## src/rtl/freq_sweep_pkg.sv

```systemverilog
// freq_sweep_pkg: shared types and default widths for the frequency-sweep
// (chirp) controller.
//   state_e : controller state (IDLE, SWEEP, LAST)
//   dir_e   : sweep direction, latched when a sweep starts
package freq_sweep_pkg;

    localparam int PHASE_W_DEF = 32;
    localparam int DWELL_W_DEF = 16;

    typedef enum logic [1:0] {
        IDLE  = 2'd0,
        SWEEP = 2'd1,
        LAST  = 2'd2
    } state_e;

    typedef enum logic {
        DIR_UP   = 1'b0,
        DIR_DOWN = 1'b1
    } dir_e;

endpackage

```

## src/rtl/freq_sweep_dwell_timer.sv

```systemverilog
// freq_sweep_dwell_timer: loadable down-counter that sets how long each
// increment value is held.
//   clk_i, rst_i : clock, asynchronous active-high reset
//   clr_i        : force the count to 0 (highest priority)
//   load_i       : load load_val_i
//   load_val_i   : dwell reload value
//   en_i         : count enable
//   expire_o     : high for the single cycle the enabled count sits at 0.
//                  The owner reloads on that cycle, so it is a one-cycle pulse.
module freq_sweep_dwell_timer #(
    parameter int W = 16
) (
    input  logic         clk_i,
    input  logic         rst_i,
    input  logic         clr_i,
    input  logic         load_i,
    input  logic [W-1:0] load_val_i,
    input  logic         en_i,
    output logic         expire_o
);

    logic [W-1:0] cnt_q, cnt_d;

    always_comb begin
        cnt_d = cnt_q;
        if (clr_i)
            cnt_d = '0;
        else if (load_i)
            cnt_d = load_val_i;
        else if (en_i && cnt_q != '0)
            cnt_d = cnt_q - 1'b1;
    end

    always_ff @(posedge clk_i or posedge rst_i) begin
        if (rst_i) cnt_q <= '0;
        else       cnt_q <= cnt_d;
    end

    assign expire_o = en_i && (cnt_q == '0);

endmodule

```

## src/rtl/freq_sweep_ctrl.sv

```systemverilog
// freq_sweep_ctrl: frequency-sweep (chirp) controller. It steps the phase
// increment fed to the phase accumulator from f_start to f_stop in f_step
// increments and holds each value for dwell+1 cycles.
//   clk_i, rst_i      : clock, asynchronous active-high reset
//   start_i / stop_i  : start pulse (only taken in IDLE), abort pulse
//   f_start_i, f_stop_i, f_step_i, dwell_i, repeat_i : sweep configuration,
//                       latched when a start is accepted
//   tri_i             : triangle mode (present only with FREQ_SWEEP_TRIANGLE_EN)
//   phase_inc_o       : registered increment to the phase accumulator
//   busy_o            : high in SWEEP or LAST
//   step_o, done_o, wrap_o : one-cycle status pulses
// Build option: define FREQ_SWEEP_TRIANGLE_EN to add tri_i. With repeat and
// tri both set, each LAST expiry swaps start/stop and reverses direction.
module freq_sweep_ctrl
    import freq_sweep_pkg::*;
#(
    parameter int PHASE_W = PHASE_W_DEF,
    parameter int DWELL_W = DWELL_W_DEF
) (
    input  logic               clk_i,
    input  logic               rst_i,
    input  logic               start_i,
    input  logic               stop_i,
    input  logic [PHASE_W-1:0] f_start_i,
    input  logic [PHASE_W-1:0] f_stop_i,
    input  logic [PHASE_W-1:0] f_step_i,
    input  logic [DWELL_W-1:0] dwell_i,
    input  logic               repeat_i,
`ifdef FREQ_SWEEP_TRIANGLE_EN
    input  logic               tri_i,
`endif
    output logic [PHASE_W-1:0] phase_inc_o,
    output logic               busy_o,
    output logic               step_o,
    output logic               done_o,
    output logic               wrap_o
);

    state_e               state_q, state_d;
    dir_e                 dir_q, dir_d;
    logic [PHASE_W-1:0]   f_start_q, f_start_d;
    logic [PHASE_W-1:0]   f_stop_q, f_stop_d;
    logic [PHASE_W-1:0]   f_step_q, f_step_d;
    logic [DWELL_W-1:0]   dwell_q, dwell_d;
    logic                 repeat_q, repeat_d;
    logic [PHASE_W-1:0]   phase_inc_q, phase_inc_d;
    logic                 busy_q, busy_d;
    logic                 step_q, step_d;
    logic                 done_q, done_d;
    logic                 wrap_q, wrap_d;
`ifdef FREQ_SWEEP_TRIANGLE_EN
    logic                 tri_q, tri_d;
`endif

    logic                 tmr_clr, tmr_load, tmr_exp;
    logic [DWELL_W-1:0]   tmr_val;

    // One extra bit so a step past either end of the range shows up as
    // carry/borrow instead of wrapping around to a small or large value.
    logic [PHASE_W:0]     next_ext;
    logic                 clamp;

    freq_sweep_dwell_timer #(.W(DWELL_W)) u_dwell (
        .clk_i      (clk_i),
        .rst_i      (rst_i),
        .clr_i      (tmr_clr),
        .load_i     (tmr_load),
        .load_val_i (tmr_val),
        .en_i       (busy_q),
        .expire_o   (tmr_exp)
    );

    always_comb begin
        if (dir_q == DIR_UP) begin
            next_ext = {1'b0, phase_inc_q} + {1'b0, f_step_q};
            clamp    = next_ext[PHASE_W] || (next_ext[PHASE_W-1:0] >= f_stop_q);
        end else begin
            next_ext = {1'b0, phase_inc_q} - {1'b0, f_step_q};
            clamp    = next_ext[PHASE_W] || (next_ext[PHASE_W-1:0] <= f_stop_q);
        end
        // A zero step would never get anywhere, so go straight to f_stop.
        if (f_step_q == '0) clamp = 1'b1;
    end

    always_comb begin
        state_d     = state_q;
        dir_d       = dir_q;
        f_start_d   = f_start_q;
        f_stop_d    = f_stop_q;
        f_step_d    = f_step_q;
        dwell_d     = dwell_q;
        repeat_d    = repeat_q;
        phase_inc_d = phase_inc_q;
        busy_d      = busy_q;
        step_d      = 1'b0;
        done_d      = 1'b0;
        wrap_d      = 1'b0;
`ifdef FREQ_SWEEP_TRIANGLE_EN
        tri_d       = tri_q;
`endif
        tmr_clr     = 1'b0;
        tmr_load    = 1'b0;
        tmr_val     = dwell_q;

        case (state_q)
            IDLE: begin
                if (start_i && !stop_i) begin
                    f_start_d   = f_start_i;
                    f_stop_d    = f_stop_i;
                    f_step_d    = f_step_i;
                    dwell_d     = dwell_i;
                    repeat_d    = repeat_i;
`ifdef FREQ_SWEEP_TRIANGLE_EN
                    tri_d       = tri_i;
`endif
                    dir_d       = (f_stop_i >= f_start_i) ? DIR_UP : DIR_DOWN;
                    phase_inc_d = f_start_i;
                    busy_d      = 1'b1;
                    step_d      = 1'b1;
                    tmr_load    = 1'b1;
                    tmr_val     = dwell_i;
                    state_d     = (f_start_i == f_stop_i) ? LAST : SWEEP;
                end
            end

            SWEEP: begin
                if (stop_i) begin
                    busy_d  = 1'b0;
                    tmr_clr = 1'b1;
                    state_d = IDLE;
                end else if (tmr_exp) begin
                    step_d   = 1'b1;
                    tmr_load = 1'b1;
                    if (clamp) begin
                        phase_inc_d = f_stop_q;
                        state_d     = LAST;
                    end else begin
                        phase_inc_d = next_ext[PHASE_W-1:0];
                    end
                end
            end

            LAST: begin
                if (stop_i) begin
                    busy_d  = 1'b0;
                    tmr_clr = 1'b1;
                    state_d = IDLE;
                end else if (tmr_exp) begin
                    if (!repeat_q) begin
                        done_d  = 1'b1;
                        busy_d  = 1'b0;
                        tmr_clr = 1'b1;
                        state_d = IDLE;
                    end else begin
                        step_d   = 1'b1;
                        wrap_d   = 1'b1;
                        tmr_load = 1'b1;
                        state_d  = (f_start_q == f_stop_q) ? LAST : SWEEP;
`ifdef FREQ_SWEEP_TRIANGLE_EN
                        if (tri_q) begin
                            // Reverse: the old stop becomes the new start.
                            // phase_inc keeps its value and the next dwell
                            // expiry steps away from it.
                            f_start_d   = f_stop_q;
                            f_stop_d    = f_start_q;
                            dir_d       = (dir_q == DIR_UP) ? DIR_DOWN : DIR_UP;
                            phase_inc_d = f_stop_q;
                        end else begin
                            phase_inc_d = f_start_q;
                        end
`else
                        phase_inc_d = f_start_q;
`endif
                    end
                end
            end

            default: begin
                busy_d  = 1'b0;
                tmr_clr = 1'b1;
                state_d = IDLE;
            end
        endcase
    end

    always_ff @(posedge clk_i or posedge rst_i) begin
        if (rst_i) begin
            state_q     <= IDLE;
            dir_q       <= DIR_UP;
            f_start_q   <= '0;
            f_stop_q    <= '0;
            f_step_q    <= '0;
            dwell_q     <= '0;
            repeat_q    <= 1'b0;
            phase_inc_q <= '0;
            busy_q      <= 1'b0;
            step_q      <= 1'b0;
            done_q      <= 1'b0;
            wrap_q      <= 1'b0;
`ifdef FREQ_SWEEP_TRIANGLE_EN
            tri_q       <= 1'b0;
`endif
        end else begin
            state_q     <= state_d;
            dir_q       <= dir_d;
            f_start_q   <= f_start_d;
            f_stop_q    <= f_stop_d;
            f_step_q    <= f_step_d;
            dwell_q     <= dwell_d;
            repeat_q    <= repeat_d;
            phase_inc_q <= phase_inc_d;
            busy_q      <= busy_d;
            step_q      <= step_d;
            done_q      <= done_d;
            wrap_q      <= wrap_d;
`ifdef FREQ_SWEEP_TRIANGLE_EN
            tri_q       <= tri_d;
`endif
        end
    end

    assign phase_inc_o = phase_inc_q;
    assign busy_o      = busy_q;
    assign step_o      = step_q;
    assign done_o      = done_q;
    assign wrap_o      = wrap_q;

endmodule

```

## config.mk

```make
export PLATFORM = ihp-sg13g2
export DESIGN_NAME = freq_sweep_ctrl
export DESIGN_NICKNAME = d
export VERILOG_FILES = /design/src/rtl/freq_sweep_pkg.sv /design/src/rtl/freq_sweep_dwell_timer.sv /design/src/rtl/freq_sweep_ctrl.sv
export SDC_FILE = /design/constraint.sdc
export NUM_CORES = 1
export LEC_CHECK = 0
export ABC_AREA = 1
export BUFFER_PORTS_ARGS = -buffer_cell sg13g2_buf_2
export CAP_MARGIN = 40
export CORE_UTILIZATION = 55
export DETAILED_ROUTE_END_ITERATION = 8
export PLACE_DENSITY = 0.76
export SLEW_MARGIN = 20
export SYNTH_ARGS = -nofsm -noshare
export SYNTH_HDL_FRONTEND = slang
export SYNTH_SLANG_ARGS = --single-unit
```

## constraint.sdc

```tcl
create_clock -name clk_i -period 4.43 [get_ports clk_i]
set_input_delay 0.443 -clock clk_i [delete_from_list [all_inputs] [get_ports clk_i]]
set_output_delay 0.443 -clock clk_i [all_outputs]
set_load 0.02 [all_outputs]
```

---- Word level (Yosys, flattened, before mapping) ----
Index checks and enable logic that the tools add are counted.
operators by class
  reductions and logical operators ........ 16
  order comparisons ....................... 3
  multiplexer cells ....................... 48
  eq/ne operators ......................... 15
  $add $sub $neg .......................... 3
operator list
  kind                                                                   number
  32-bit two-way mux                                                     8
  32-bit case mux with 3 select lines                                    1
  16-bit two-way mux                                                     5
  32-bit == test                                                         2
  32-bit greater-or-equal comparator                                     2
  32-bit by 32-bit adder with 33-bit output                              1
  32-bit by 32-bit subtractor with 33-bit output                         1
  32-bit less-or-equal comparator                                        1
  32-bit zero test                                                       1
  1-bit two-way mux                                                      21
  2-bit two-way mux                                                      9
  16-bit zero test                                                       1
  16-bit nonzero test                                                    1
  16-bit by 1-bit subtractor with 16-bit output (second input constant)  1
  2-bit inequality test (second input constant)                          7
  3-bit inequality test (second input constant)                          4
  1-bit case mux with 3 select lines                                     3
  4-bit AND reduction                                                    2
  7-bit AND reduction                                                    1
  2-bit case mux with 3 select lines                                     1
  3-bit nonzero test                                                     2
  1-bit logical AND                                                      3
  2-bit by 1-bit == test with 1-bit output (second input constant)       1
  2-bit == test (second input constant)                                  1
  other kinds (4)                                                        5
word-level totals
  bits of input ports ..................... 117
  logic and storage cells ................. 98
  bits in registers ....................... 168

---- Logic depth before layout (Yosys ltp) ----
Gate-level depths: netlist of run 1.
  word-level depth ........................ 9
  mapped depth ............................ 51
  mapped depth without buffers ............ 47

---- Cells and area by module ----
Synthesis of run 1 repeated with hierarchy kept, for this count alone.
unflattened totals
  cell total of the unflattened synthesis .. 1,885
  area total of the unflattened synthesis .. 24,807.3 um^2
by module, submodules not included
  module                  area an instance (um^2)  sequential area each (um^2)  cells each  times used
  freq_sweep_ctrl         22,802.4                 7,446.3                      1,723       1
  freq_sweep_dwell_timer  2,004.9                  783.8                        162         1

---- Worst setup path before layout of run 1 ----
Ideal clock, no wire load.
  kind .................................... register to register
  from .................................... register phase_inc_q[1] (netlist: phase_inc_o[1])
  to ...................................... register phase_inc_q[20] (netlist: phase_inc_o[20])
  period minus slack after synthesis ...... 3.174 ns
  arrival time ............................ 3.053 ns
  stages on the path, launching flop included .. 46
  slack ................................... 1.256 ns
  data required time ...................... 4.308 ns
  cells stage by stage .................... dfrbpq_1 -> buf_16 -> xnor2_1 -> nand2_2 -> nand2_1 -> nand2_1 -> nand2_2 -> nand2_1 -> nand2_2 -> nand2_2 -> nand2_2 -> nand3_1 -> nand2_2 -> nand3_1 -> nand2_2 -> nand2_1 -> nand2_2 -> nand2_1 -> [10 not listed] -> nand2_2 -> xnor2_1 -> nor2_1 -> nor3_1 -> and3_1 -> nand4_1 -> nor2_2 -> nand2_2 -> nand2_2 -> nand2_2 -> nand2_2 -> buf_8 -> nand2_2 -> buf_8 -> buf_16 -> nand2_2 -> nand3_1 -> a21oi_2
between the ends
  longest elaborated chain between the ends .. 9
ends and longest elaborated chain
  what                                                                                                                line                                          text
  start: declaration                                                                                                  freq_sweep_ctrl.sv:46                         logic [PHASE_W-1:0] phase_inc_q, phase_inc_d;
  start signal: assignment                                                                                            freq_sweep_ctrl.sv:211                        phase_inc_q <= phase_inc_d;
  32-bit by 32-bit adder with 33-bit output / 32-bit by 32-bit subtractor with 33-bit output (equally long branches)  freq_sweep_ctrl.sv:75, freq_sweep_ctrl.sv:78
  32-bit greater-or-equal comparator / 32-bit less-or-equal comparator (equally long branches)                        freq_sweep_ctrl.sv:76, freq_sweep_ctrl.sv:79
  1-bit logical OR (on tied branches)                                                                                 freq_sweep_ctrl.sv:76, freq_sweep_ctrl.sv:79
  1-bit two-way mux                                                                                                   freq_sweep_ctrl.sv:74                         if (dir_q == DIR_UP) begin
  1-bit two-way mux                                                                                                   freq_sweep_ctrl.sv:82                         if (f_step_q == '0) clamp = 1'b1;
  32-bit two-way mux *                                                                                                freq_sweep_ctrl.sv:134                        if (clamp) begin
  32-bit two-way mux *                                                                                                freq_sweep_ctrl.sv:131                        end else if (tmr_exp) begin
  32-bit two-way mux *                                                                                                freq_sweep_ctrl.sv:127                        if (stop_i) begin
  32-bit case mux with 3 select lines *                                                                               freq_sweep_ctrl.sv:105                        case (state_q)
Mark *: on every way between the ends. The rest lies on a longest branch, timed or not. The select of a mux whose other input is x is not followed.
A chain may end at the register's enable or synchronous reset.

---- Worst setup path in the final report of run 1 ----
  from .................................... register f_step_q[1]
  to ...................................... register phase_inc_q[31] (netlist: phase_inc_o[31])
between the ends
  longest elaborated chain between the ends .. 9
ends and longest elaborated chain
  what                                                                                                                line                                          text
  start: declaration                                                                                                  freq_sweep_ctrl.sv:43                         logic [PHASE_W-1:0] f_step_q, f_step_d;
  start signal: assignment                                                                                            freq_sweep_ctrl.sv:208                        f_step_q <= f_step_d;
  32-bit by 32-bit adder with 33-bit output / 32-bit by 32-bit subtractor with 33-bit output (equally long branches)  freq_sweep_ctrl.sv:75, freq_sweep_ctrl.sv:78
  32-bit greater-or-equal comparator / 32-bit less-or-equal comparator (equally long branches)                        freq_sweep_ctrl.sv:76, freq_sweep_ctrl.sv:79
  1-bit logical OR (on tied branches)                                                                                 freq_sweep_ctrl.sv:76, freq_sweep_ctrl.sv:79
  1-bit two-way mux                                                                                                   freq_sweep_ctrl.sv:74
  1-bit two-way mux                                                                                                   freq_sweep_ctrl.sv:82
  32-bit two-way mux *                                                                                                freq_sweep_ctrl.sv:134
  32-bit two-way mux *                                                                                                freq_sweep_ctrl.sv:131
  32-bit two-way mux *                                                                                                freq_sweep_ctrl.sv:127
  32-bit case mux with 3 select lines *                                                                               freq_sweep_ctrl.sv:105
Marked as above.

==> summary.md, run 1 <==
| Metric | Value |
|---|---|
| Status | `complete, but fails checks` |
| Failing checks | `fanout limit` |
| Required @ worst endpoint | `4.68 ns` |
| Reg clk slew, reported paths | `roughly 0.03 ns` |
| Detailed-route via count | `13,190` |
| Hold Crit Depth | `2` |
| F_max | `247 MHz` |
| Setup crit end kind | `flip-flop` |
| CTS Root Cell | `buf_8` |
| CTS Hold Bufs | `0` |
| Fin crit share | `around 90%` |
| CTS sink count | `between 150 and 200` |
| Crit Path Max Fanout | `8` |
| CTS Buffer Depth | `3` |
| Normalized max-slew margin | `73.8%` |
| Detailed Place HPWL | `between 40,000 and 50,000 um` |
| Reg2reg start | `f_step_q[1]$_DFFE_PP0P_` |
| Starting density of the core | `around 56%` |
| Final RePlAce weighted congestion | `0.534` |
| Initial DRT Pass Iterations | `5` |
| Vias in the first global route | `13,116` |
| Final net count | `~2,200` |
| Worst Tran Pin Value | `0.658 ns` |
| Cell mode on critical path | `nand2_2` |
| Most common cell after layout, fill and taps aside | `nand2_1` |
| Ant. Diodes | `0` |
| Final Slew Violations | `0` |
| Die Y | `approximately 250 um` |
| Detailed-route vias per instance | `6.30` |
| Total Routing Usage GR | `12.3%` |
| CTS tree | `done` |
| Die Wd | `248 um` |
| Die footprint | `61,600 sq um` |
| Avg WL per Cell | `27.6 um` |
| Critical path class | `flip-flop to flip-flop` |
| Syn. warnings | `1` |
| Core Rows | `56` |
| Hold worst-path end | `done_o$_DFF_PP0_` |
| Core area | `45,000 sq um` |
| Setup TNS Final | `0 ns` |
| Share of the synthesized area in the top cell type | `32.9%` |
| Skew-Pair Late Insertion Delay | `0.39 ns` |
| Primary FF master, synth | `dfrbpq_1` |
| Num CTS Buffers | `49` |
| Io pins | `roughly 150` |
| Detail Route Antenna Nets | `0` |
| MaxCap Viol Count | `0` |
| Skew final | `approximately 0.023 ns` |
| Share of cells above drive strength 1 | `between 10% and 20%` |
| Final Hold Fails | `0` |
| First-pass GRT wire length | `88,300 um` |
| TAP cells | `0` |
| Antenna violations before repair | `0` |
| Synth unique cells | `35` |
| DRT iter0 DRCs | `920` |
| Mapped Avg Cell Area | `13.1 sq um` |
| GRT overflow | `0` |
| Clock H-tree levels | `5` |
| Tmin final | `around 4.0 ns` |
| Crit path DAT | `4.30 ns` |
| Compound-cell area share of the yosys netlist | `14.3%` |
| Critical Path Slowest Stage Cell | `dfrbpq_1` |
| Slowest Stage Delay on Critical Path | `0.28 ns` |
| HP Class | `input pin to flip-flop` |
| XOR/XNOR share of the synthesized area | `under 10%` |
| Cells on worst reg2reg path | `43` |
| Mux contribution to synthesized area | `3.20%` |
| Hold slack final | `0.228 ns` |
| Syn nets | `2,022` |
| IO buf count | `152` |
| Synth Instances | `1,905` |
| Largest family of logic cells by synthesized area | `simple AND/OR/NAND/NOR gates` |
| CP Launch Type | `flip-flop` |
| Yosys reg bits | `between 150 and 200` |
| Setup bufs post-CTS | `0` |
| R2r endpoint | `phase_inc_o[31]$_DFFE_PP0P_` |
| Area leader, netlist | `dfrbpq_1` |
| R2r setup slk | `0.38 ns` |
| Largest net degree at the start of global routing | `17` |
| P&R area growth vs syn | `6.02%` |
| Min-delay src | `stop_i` |
| Simple-gate share of the synthesized area | `around 29%` |
| Detailed Route WL | `a little under 60,000 um` |
| Synthesized area | `25,000 sq um` |
| RSZ-0062 raised after global routing | `no` |
| Resized Gates After CTS | `0` |
| Post-synthesis sequential area ratio | `32.9%` |
| Most frequent cells in the layout | `nand2_1 (282), nor2_1 (236), inv_1 (224)` |
| Number of remaining DRC errors | `0` |
| Final setup fails | `0` |
| Max-fanout violation count | `1` |
| Synth area leaders | `dfrbpq_1 (33%), nand2_1 (8.2%), nor2_1 (6.9%), buf_8 (5.4%), xnor2_1 (5.2%)` |
[logic make-up after synthesis]
logic type                count (synthesis)
muxes                                    44
DFF                                     168
and+or+nand+nor                         865
buffers and inverters                   376
xor gates and xnor gates                106
AOI/OAI and AO/OA                       346
[flip-flops by register name (all words and copies together), names as in the netlist]
signal,flops
f_start_q,32
f_step_q,32
f_stop_q,32
phase_inc_o,32
dwell_q,16
u_dwell.cnt_q,16
state_q,2
busy_o,1
dir_q,1
done_o,1
repeat_q,1
step_o,1
wrap_o,1
[cells in the mapped netlist (5+ instances only)]
| cell type | instances |
|---|---|
| a21oi_2 | 30 |
| buf_4 | 18 |
| nand4_1 | 14 |
| xnor2_1 | 90 |
| nor2b_2 | 9 |
| a22oi_1 | 39 |
| buf_16 | 5 |
| buf_1 | 47 |
| dfrbpq_1 | 168 |
| buf_8 | 57 |
| o21ai_1 | 132 |
| nor4_1 | 21 |
| mux2_1 | 43 |
| and2_1 | 13 |
| nor2b_1 | 19 |
| a221oi_1 | 33 |
| nand2_2 | 109 |
| nand2b_1 | 27 |
| nand2_1 | 282 |
| nor3_1 | 27 |
| nor2_1 | 236 |
| nand3_1 | 98 |
| inv_1 | 216 |
| a21oi_1 | 108 |
| xor2_1 | 16 |
| inv_2 | 25 |
[final cells by class]
cell class	instances	area, sq um
timing repair buffer	266	2210
sequential	168	8230
inverter	242	1370
multi-input combinational	1361	13100
clock inverter	8	43.5
clock buffer	49	1500
fill	2522	18500
[worst max-delay path, delay by kind of cell (launching register included)]
kind,cells,cell delay (ns)
AND/OR/NAND/NOR,38,2.79
XOR/XNOR,2,0.37
buffers and inverters,2,0.41
AO/OA/AOI/OAI,1,0.07
flip-flops,1,0.28
[layer usage]
layer / GRT usage, % / vias up / wire length [um]
Metal1: - / 6634 / -
Metal5: 0 / - / 15
Metal3: 20.0 / 470 / 26300
Metal4: 0.615 / 4 / 3420
Metal2: 29.4 / 6082 / 28100
[per-stage QoR]
step                std cells  utilization (%)  setup slack, ns  cell area, sq um
finish                   2094             58.9            0.382             26500
global route             2094             58.9           0.0654             26500
CTS                      2094             58.9            0.450             26500
detailed placement       2037             55.4            0.526             24900
global placement         2037             55.4            0.694             24900
floorplan                1905                -            0.923             25000
[worst max path at each step]
stage	startpoint	endpoint	slack, ns	cells past startpoint
global placement	f_step_q[1]$_DFFE_PP0P_	phase_inc_o[31]$_DFFE_PP0P_	0.69	46
floorplan	rst_i	busy_o$_DFFE_PP0P_	0.92	1
finish	f_step_q[1]$_DFFE_PP0P_	phase_inc_o[31]$_DFFE_PP0P_	0.38	43
global route	f_step_q[1]$_DFFE_PP0P_	phase_inc_o[31]$_DFFE_PP0P_	0.07	43
detailed placement	f_step_q[1]$_DFFE_PP0P_	phase_inc_o[3]$_DFFE_PP0P_	0.53	43
CTS	f_step_q[1]$_DFFE_PP0P_	phase_inc_o[31]$_DFFE_PP0P_	0.45	43
Power of run 1 is left out: the tool's default activity adds up to more than one toggle a clock period on the data nets, which glitch-free logic cannot reach.
==> run 2, diff against run 1 <==
CORE_UTILIZATION = 44   (was 55)
PLACE_DENSITY = unset   (was 0.76)
==> run 2 against run 1 <==
- the run still ends with fanout limit unresolved
- global-route usage shrank 1.6 points
- critical path type unchanged
- final area decreased by 0.15%
- register-to-register slack improved by 0.12 ns
- wire length rose by 4.8%
==> summary.md, run 2 (synthesis results as in run 1) <==
| Metric | Value |
|---|---|
| Status | `complete, but fails checks` |
| Failing checks | `fanout limit` |
| Normalized max-slew margin | `75.2% (+1.4 points)` |
| Largest net degree at the start of global routing | `17 (unchanged)` |
| Detail Route Antenna Nets | `0 (unchanged)` |
| Buf/Inv on CP | `2 (unchanged)` |
| CTS Root Cell | `buf_8` |
| IO buf count | `152 (unchanged)` |
| Final net count | `2,200 (-0.23%)` |
| F_max | `254 MHz (+3.0%)` |
| Num CTS Buffers | `49 (unchanged)` |
| Setup bufs post-CTS | `0 (unchanged)` |
| Dpl cells | `2,032 (-0.25%)` |
| CTS Buffer Depth | `3 (unchanged)` |
| Setup crit end kind | `flip-flop` |
| RSZ-0062 raised after global routing | `no` |
| Setup TNS Final | `0 ns (unchanged)` |
| Vias in the first global route | `13,001 (-0.88%)` |
| Most frequent cells in the layout | `nand2_1 (282), nor2_1 (236), inv_1 (224)` |
| GRT overflow | `0 (unchanged)` |
| DRT iter0 DRCs | `824 (-10%)` |
| Detailed-route via count | `13,158 (-0.24%)` |
| CTS Hold Bufs | `0 (unchanged)` |
| Die footprint | `74,700 sq um (+21%)` |
| Share of cells above drive strength 1 | `18.2% (-0.052 points)` |
| Final setup fails | `0 (unchanged)` |
| Die Wd | `273 um (+10%)` |
| Crit path DAT | `4.18 ns (-0.12 ns)` |
| Skew final | `0.0154 ns (-0.00747 ns)` |
| Max-fanout violation count | `1 (unchanged)` |
| Skew-Pair Late Insertion Delay | `0.39 ns (about the same)` |
| Setup slack after layout | `0.499 ns (+0.116 ns)` |
| Detailed Route WL | `60,600 um (+4.8%)` |
| CTS tree | `done` |
| TAP cells | `0 (unchanged)` |
| Final RePlAce weighted congestion | `0.523 (-2.1%)` |
| Critical path class | `flip-flop to flip-flop` |
| Antenna violations before repair | `0 (unchanged)` |
| Die Y | `273 um (+10%)` |
| HP Class | `input pin to flip-flop` |
| Detailed-route vias per instance | `6.30 (about the same)` |
| Reg clk slew, reported paths | `0.03 ns (about the same)` |
| Core Rows | `62 (+11%)` |
| Starting density of the core | `44.9% (-11 points)` |
| Worst Tran Pin Value | `0.622 ns (-0.0360 ns)` |
| Final Hold Fails | `0 (unchanged)` |
| Most common cell after layout, fill and taps aside | `nand2_1` |
| CTS sink count | `168 (unchanged)` |
| CP Launch Type | `flip-flop` |
| Fin crit share | `88.7% (-2.6 points)` |
| Finished Core Util | `47.5% (-11 points)` |
| Final Slew Violations | `0 (unchanged)` |
| Io pins | `153 (unchanged)` |
| Resized Gates After CTS | `0 (unchanged)` |
| Required @ worst endpoint | `4.68 ns (about the same)` |
| Ant. Diodes | `0 (unchanged)` |
| Avg WL per Cell | `29.0 um (+5.1%)` |
| Total Routing Usage GR | `10.6% (-1.6 points)` |
| Detailed Place HPWL | `50,300 um (+5.7%)` |
| P&R area growth vs syn | `5.86%` |
| Core area | `55,700 sq um (+24%)` |
| First-pass GRT wire length | `91,600 um (+3.8%)` |
| MaxCap Viol Count | `0 (unchanged)` |
| Number of remaining DRC errors | `0 (unchanged)` |
| Cell mode on critical path | `nand2_2` |
| Tmin final | `3.93 ns (-0.116 ns)` |
| Delay-heaviest family, CP | `simple AND/OR/NAND/NOR gates` |
| Crit Path Max Fanout | `8 (unchanged)` |
| Slowest Stage Delay on Critical Path | `0.29 ns (about the same)` |
| Critical Path Slowest Stage Cell | `dfrbpq_1` |
| Initial DRT Pass Iterations | `5 (unchanged)` |
| Clock H-tree levels | `5 (unchanged)` |
| Pre-CTS setup slack | `0.592 ns (+0.0659 ns)` |
| Finished Layout Cells | `2,089 (-0.24%)` |
run 2: path summary, 6_finish.rpt:
path / start / endpoint / slack [ns] / depth (start not counted)
worst max register to register: f_step_q[1]$_DFFE_PP0P_ / phase_inc_o[7]$_DFFE_PP0P_ / 0.50 / 41
min in group asynchronous: rst_i / busy_o$_DFFE_PP0P_ / 0.60 / 3
worst min register to register: repeat_q$_DFFE_PP0P_ / repeat_q$_DFFE_PP0P_ / 0.31 / 2
worst min-delay path: stop_i / done_o$_DFF_PP0_ / 0.23 / 2
worst max-delay path: f_step_q[1]$_DFFE_PP0P_ / phase_inc_o[7]$_DFFE_PP0P_ / 0.50 / 41
max in group asynchronous: rst_i / f_step_q[27]$_DFFE_PP0P_ / 2.91 / 6
run 2: routing by layer:
layer,global-route usage [%],wire length [um]
Metal5,0,0
Metal4,0.425,3140
Metal3,17.3,27400
Metal2,25.5,30000
run 2: layout make-up:
type,instances,area (sq um)
Clock inverter,8,43.5
Multi-Input combinational cell,1361,13100
Timing Repair Buffer,261,2170
Inverter,242,1370
Sequential cell,168,8230
Clock buffer,49,1500
Fill cell,3463,29200
run 2: worst register-to-register path: cells and delay by family, from the launching register on:
kind | cells | stage delay [ns]
buf+inv | 2 | 0.36
compound gates | 1 | 0.08
simple gates | 36 | 2.67
xor+xnor | 2 | 0.39
flops | 1 | 0.29
run 2: stage by stage:
step	cell area, sq um	hold WS (ns)
finish	26500	0.231
global route	26500	0.199
CTS	26500	0.197
detailed placement	24900	0.304
global placement	24900	0.300
floorplan	25000	0.282
Power of run 2 is left out for the same reason.
==> run 3, diff against run 2 <==
GPL_ROUTABILITY_DRIVEN = 1   (was unset)
GPL_TIMING_DRIVEN = 0   (was unset)
==> run 3 against run 2 <==
- first-iteration DRC count is 21% higher
- largest cell class unchanged
- sequential share of layout area is 2.3 points lower
- die area is the same
- via count up 5.8%
- setup slack got worse by 0.19 ns
- critical path type unchanged
- critical path depth shrank 8
- maximum frequency decreased by 4.7%
- global-route usage is 1.6 points higher
- non-clock buffer count rose by 109
- highest routed layer is now Metal5
- the run still ends with fanout limit unresolved
==> summary.md, run 3 (synthesis results as in run 1) <==
| Metric | Value |
|---|---|
| First-pass GRT wire length | `102,000 um (+12%)` |
| Final RePlAce weighted congestion | `0.518 (-0.94%)` |
| DRT iter0 DRCs | `1,000 (+21%)` |
| Die Y | `273 um (unchanged)` |
| Multi-input logic area | `13,100 sq um (unchanged)` |
| Detail Route Antenna Nets | `0 (unchanged)` |
| CTS Buffer Depth | `3 (unchanged)` |
| DRT Metal2 WL | `33,000 um (+10%)` |
| Core area | `55,700 sq um (unchanged)` |
| Hold slack final | `0.247 ns (+0.0159 ns)` |
| Clock H-tree levels | `5 (unchanged)` |
| Critical path class | `flip-flop to flip-flop` |
| CTS Root Cell | `buf_8` |
| F_max | `242 MHz (-4.7%)` |
| Final net count | `2,309 (+5.0%)` |
| Core Rows | `62 (unchanged)` |
| Most frequent cells in the layout | `nand2_1 (282), nor2_1 (236), inv_1 (224)` |
| Num CTS Buffers | `49 (unchanged)` |
| Slowest Stage Delay on Critical Path | `0.36 ns (+0.07 ns)` |
| Skew final | `0.0107 ns (-0.00469 ns)` |
| Largest net degree at the start of global routing | `17 (unchanged)` |
| CTS tree | `done` |
| Failing checks | `fanout limit` |
| Total Routing Usage GR | `12.2% (+1.6 points)` |
| Crit Path Max Fanout | `8 (unchanged)` |
| Final Hold Fails | `0 (unchanged)` |
| Delay-heaviest family, CP | `simple AND/OR/NAND/NOR gates` |
| Detailed-route via count | `13,917 (+5.8%)` |
| Fin crit share | `93.1% (+4.4 points)` |
| Most common cell after layout, fill and taps aside | `nand2_1` |
| Metal3 WL | `32,000 um (+17%)` |
| Wire length on Metal4 | `4670 um (+48%)` |
| CP Launch Type | `flip-flop` |
| Max-fanout violation count | `1 (unchanged)` |
| Setup crit end kind | `flip-flop` |
| Avg WL per Cell | `31.8 um (+9.6%)` |
| Number of remaining DRC errors | `0 (unchanged)` |
| MaxCap Viol Count | `0 (unchanged)` |
| Crit. path cell count | `33 (-20%)` |
| Filler cells | `3,348 (-3.3%)` |
| Share of cells above drive strength 1 | `21.1% (+2.8 points)` |
| Io pins | `153 (unchanged)` |
| Detailed Place HPWL | `57,300 um (+14%)` |
| CTS Hold Bufs | `0 (unchanged)` |
| Die footprint | `74,700 sq um (unchanged)` |
| GRT overflow | `0 (unchanged)` |
| Setup bufs post-CTS | `0 (unchanged)` |
| IO buf count | `150 (-1.3%)` |
| TAP cells | `0 (unchanged)` |
| Ant. Diodes | `0 (unchanged)` |
| Final Slew Violations | `0 (unchanged)` |
| P&R area growth vs syn | `14.1%` |
| HP Class | `input pin to flip-flop` |
| Vias in the first global route | `13,650 (+5.0%)` |
| Final setup fails | `0 (unchanged)` |
| Starting density of the core | `44.9% (unchanged)` |
| Tmin final | `4.12 ns (+0.193 ns)` |
| Initial DRT Pass Iterations | `5 (unchanged)` |
| Reg clk slew, reported paths | `0.03 ns (about the same)` |
| RSZ-0062 raised after global routing | `no` |
| Antenna violations before repair | `0 (unchanged)` |
| Detailed-route vias per instance | `6.33 (+0.52%)` |
| Cells on worst reg2reg path | `33 (-20%)` |
| Detailed Route WL | `69,900 um (+15%)` |
| CTS sink count | `168 (unchanged)` |
| Normalized max-slew margin | `81.0% (+5.8 points)` |
| Status | `complete, but fails checks` |
| Skew-Pair Late Insertion Delay | `0.38 ns (about the same)` |
| Die Wd | `273 um (unchanged)` |
| Cell mode on critical path | `nand2_2` |
| FF+latch area | `8230 sq um (unchanged)` |
| Required @ worst endpoint | `4.68 ns (about the same)` |
| Buf/Inv on CP | `5 (+3)` |
| Resized Gates After CTS | `0 (unchanged)` |
| Hold Crit Depth | `3 (+1)` |
| Critical Path Slowest Stage Cell | `nor4_1` |
| Crit path DAT | `4.38 ns (+0.20 ns)` |
| Worst Tran Pin Value | `0.476 ns (-0.146 ns)` |
## run 3: final timing paths
kind                                                  from  slack [ns]                      endpoint
worst max register to register  phase_inc_o[1]$_DFFE_PP0P_        0.31    phase_inc_o[4]$_DFFE_PP0P_
min in group asynchronous                            rst_i        0.74  u_dwell.cnt_q[5]$_DFFE_PP0P_
max in group asynchronous                            rst_i        2.90       f_step_q[6]$_DFFE_PP0P_
worst min register to register        repeat_q$_DFFE_PP0P_        0.31          repeat_q$_DFFE_PP0P_
worst min-delay path                          f_step_i[20]        0.25      f_step_q[20]$_DFFE_PP0P_
worst max-delay path            phase_inc_o[1]$_DFFE_PP0P_        0.31    phase_inc_o[4]$_DFFE_PP0P_
## run 3: cell type report
cell class              instances  share of cell area, %
plain buffers                 134                   7.90
multi-input cells            1361                   46.1
clock buffers                  49                   5.27
clock inverters                 8                  0.153
inverters                     242                   4.80
flip-flops and latches        168                   28.9
repair buffers                236                   6.96
## run 3: tightest hold or removal path, cell delays in order
cell,delay (ns)
buf_2,0.05
nor2_1,0.03
a21oi_1,0.03
## run 3: layer usage
| layer | up-vias | share of wire, % | track usage (%) |
|---|---|---|---|
| Metal3 | 565 | 46 | 20.2 |
| Metal5 | - | 0.23 | 0.0466 |
| Metal1 | 6862 | - | - |
| Metal4 | 18 | 6.7 | 1.03 |
| Metal2 | 6472 | 47 | 28.3 |
## run 3: stage by stage
stage                     util [%]  cell area [sq um]  worst slack, ns  setup TNS [ns]  cells
after floorplan                  -              25000            0.923               0   1905
after global placement        47.3              26300           -0.554          -81.10   2055
after detailed placement      48.4              27000            0.458               0   2141
after CTS                     51.2              28500            0.429               0   2198
after global routing          51.2              28500           0.0492               0   2198
final                         51.2              28500            0.305               0   2198
Power of run 3 is left out for the same reason.
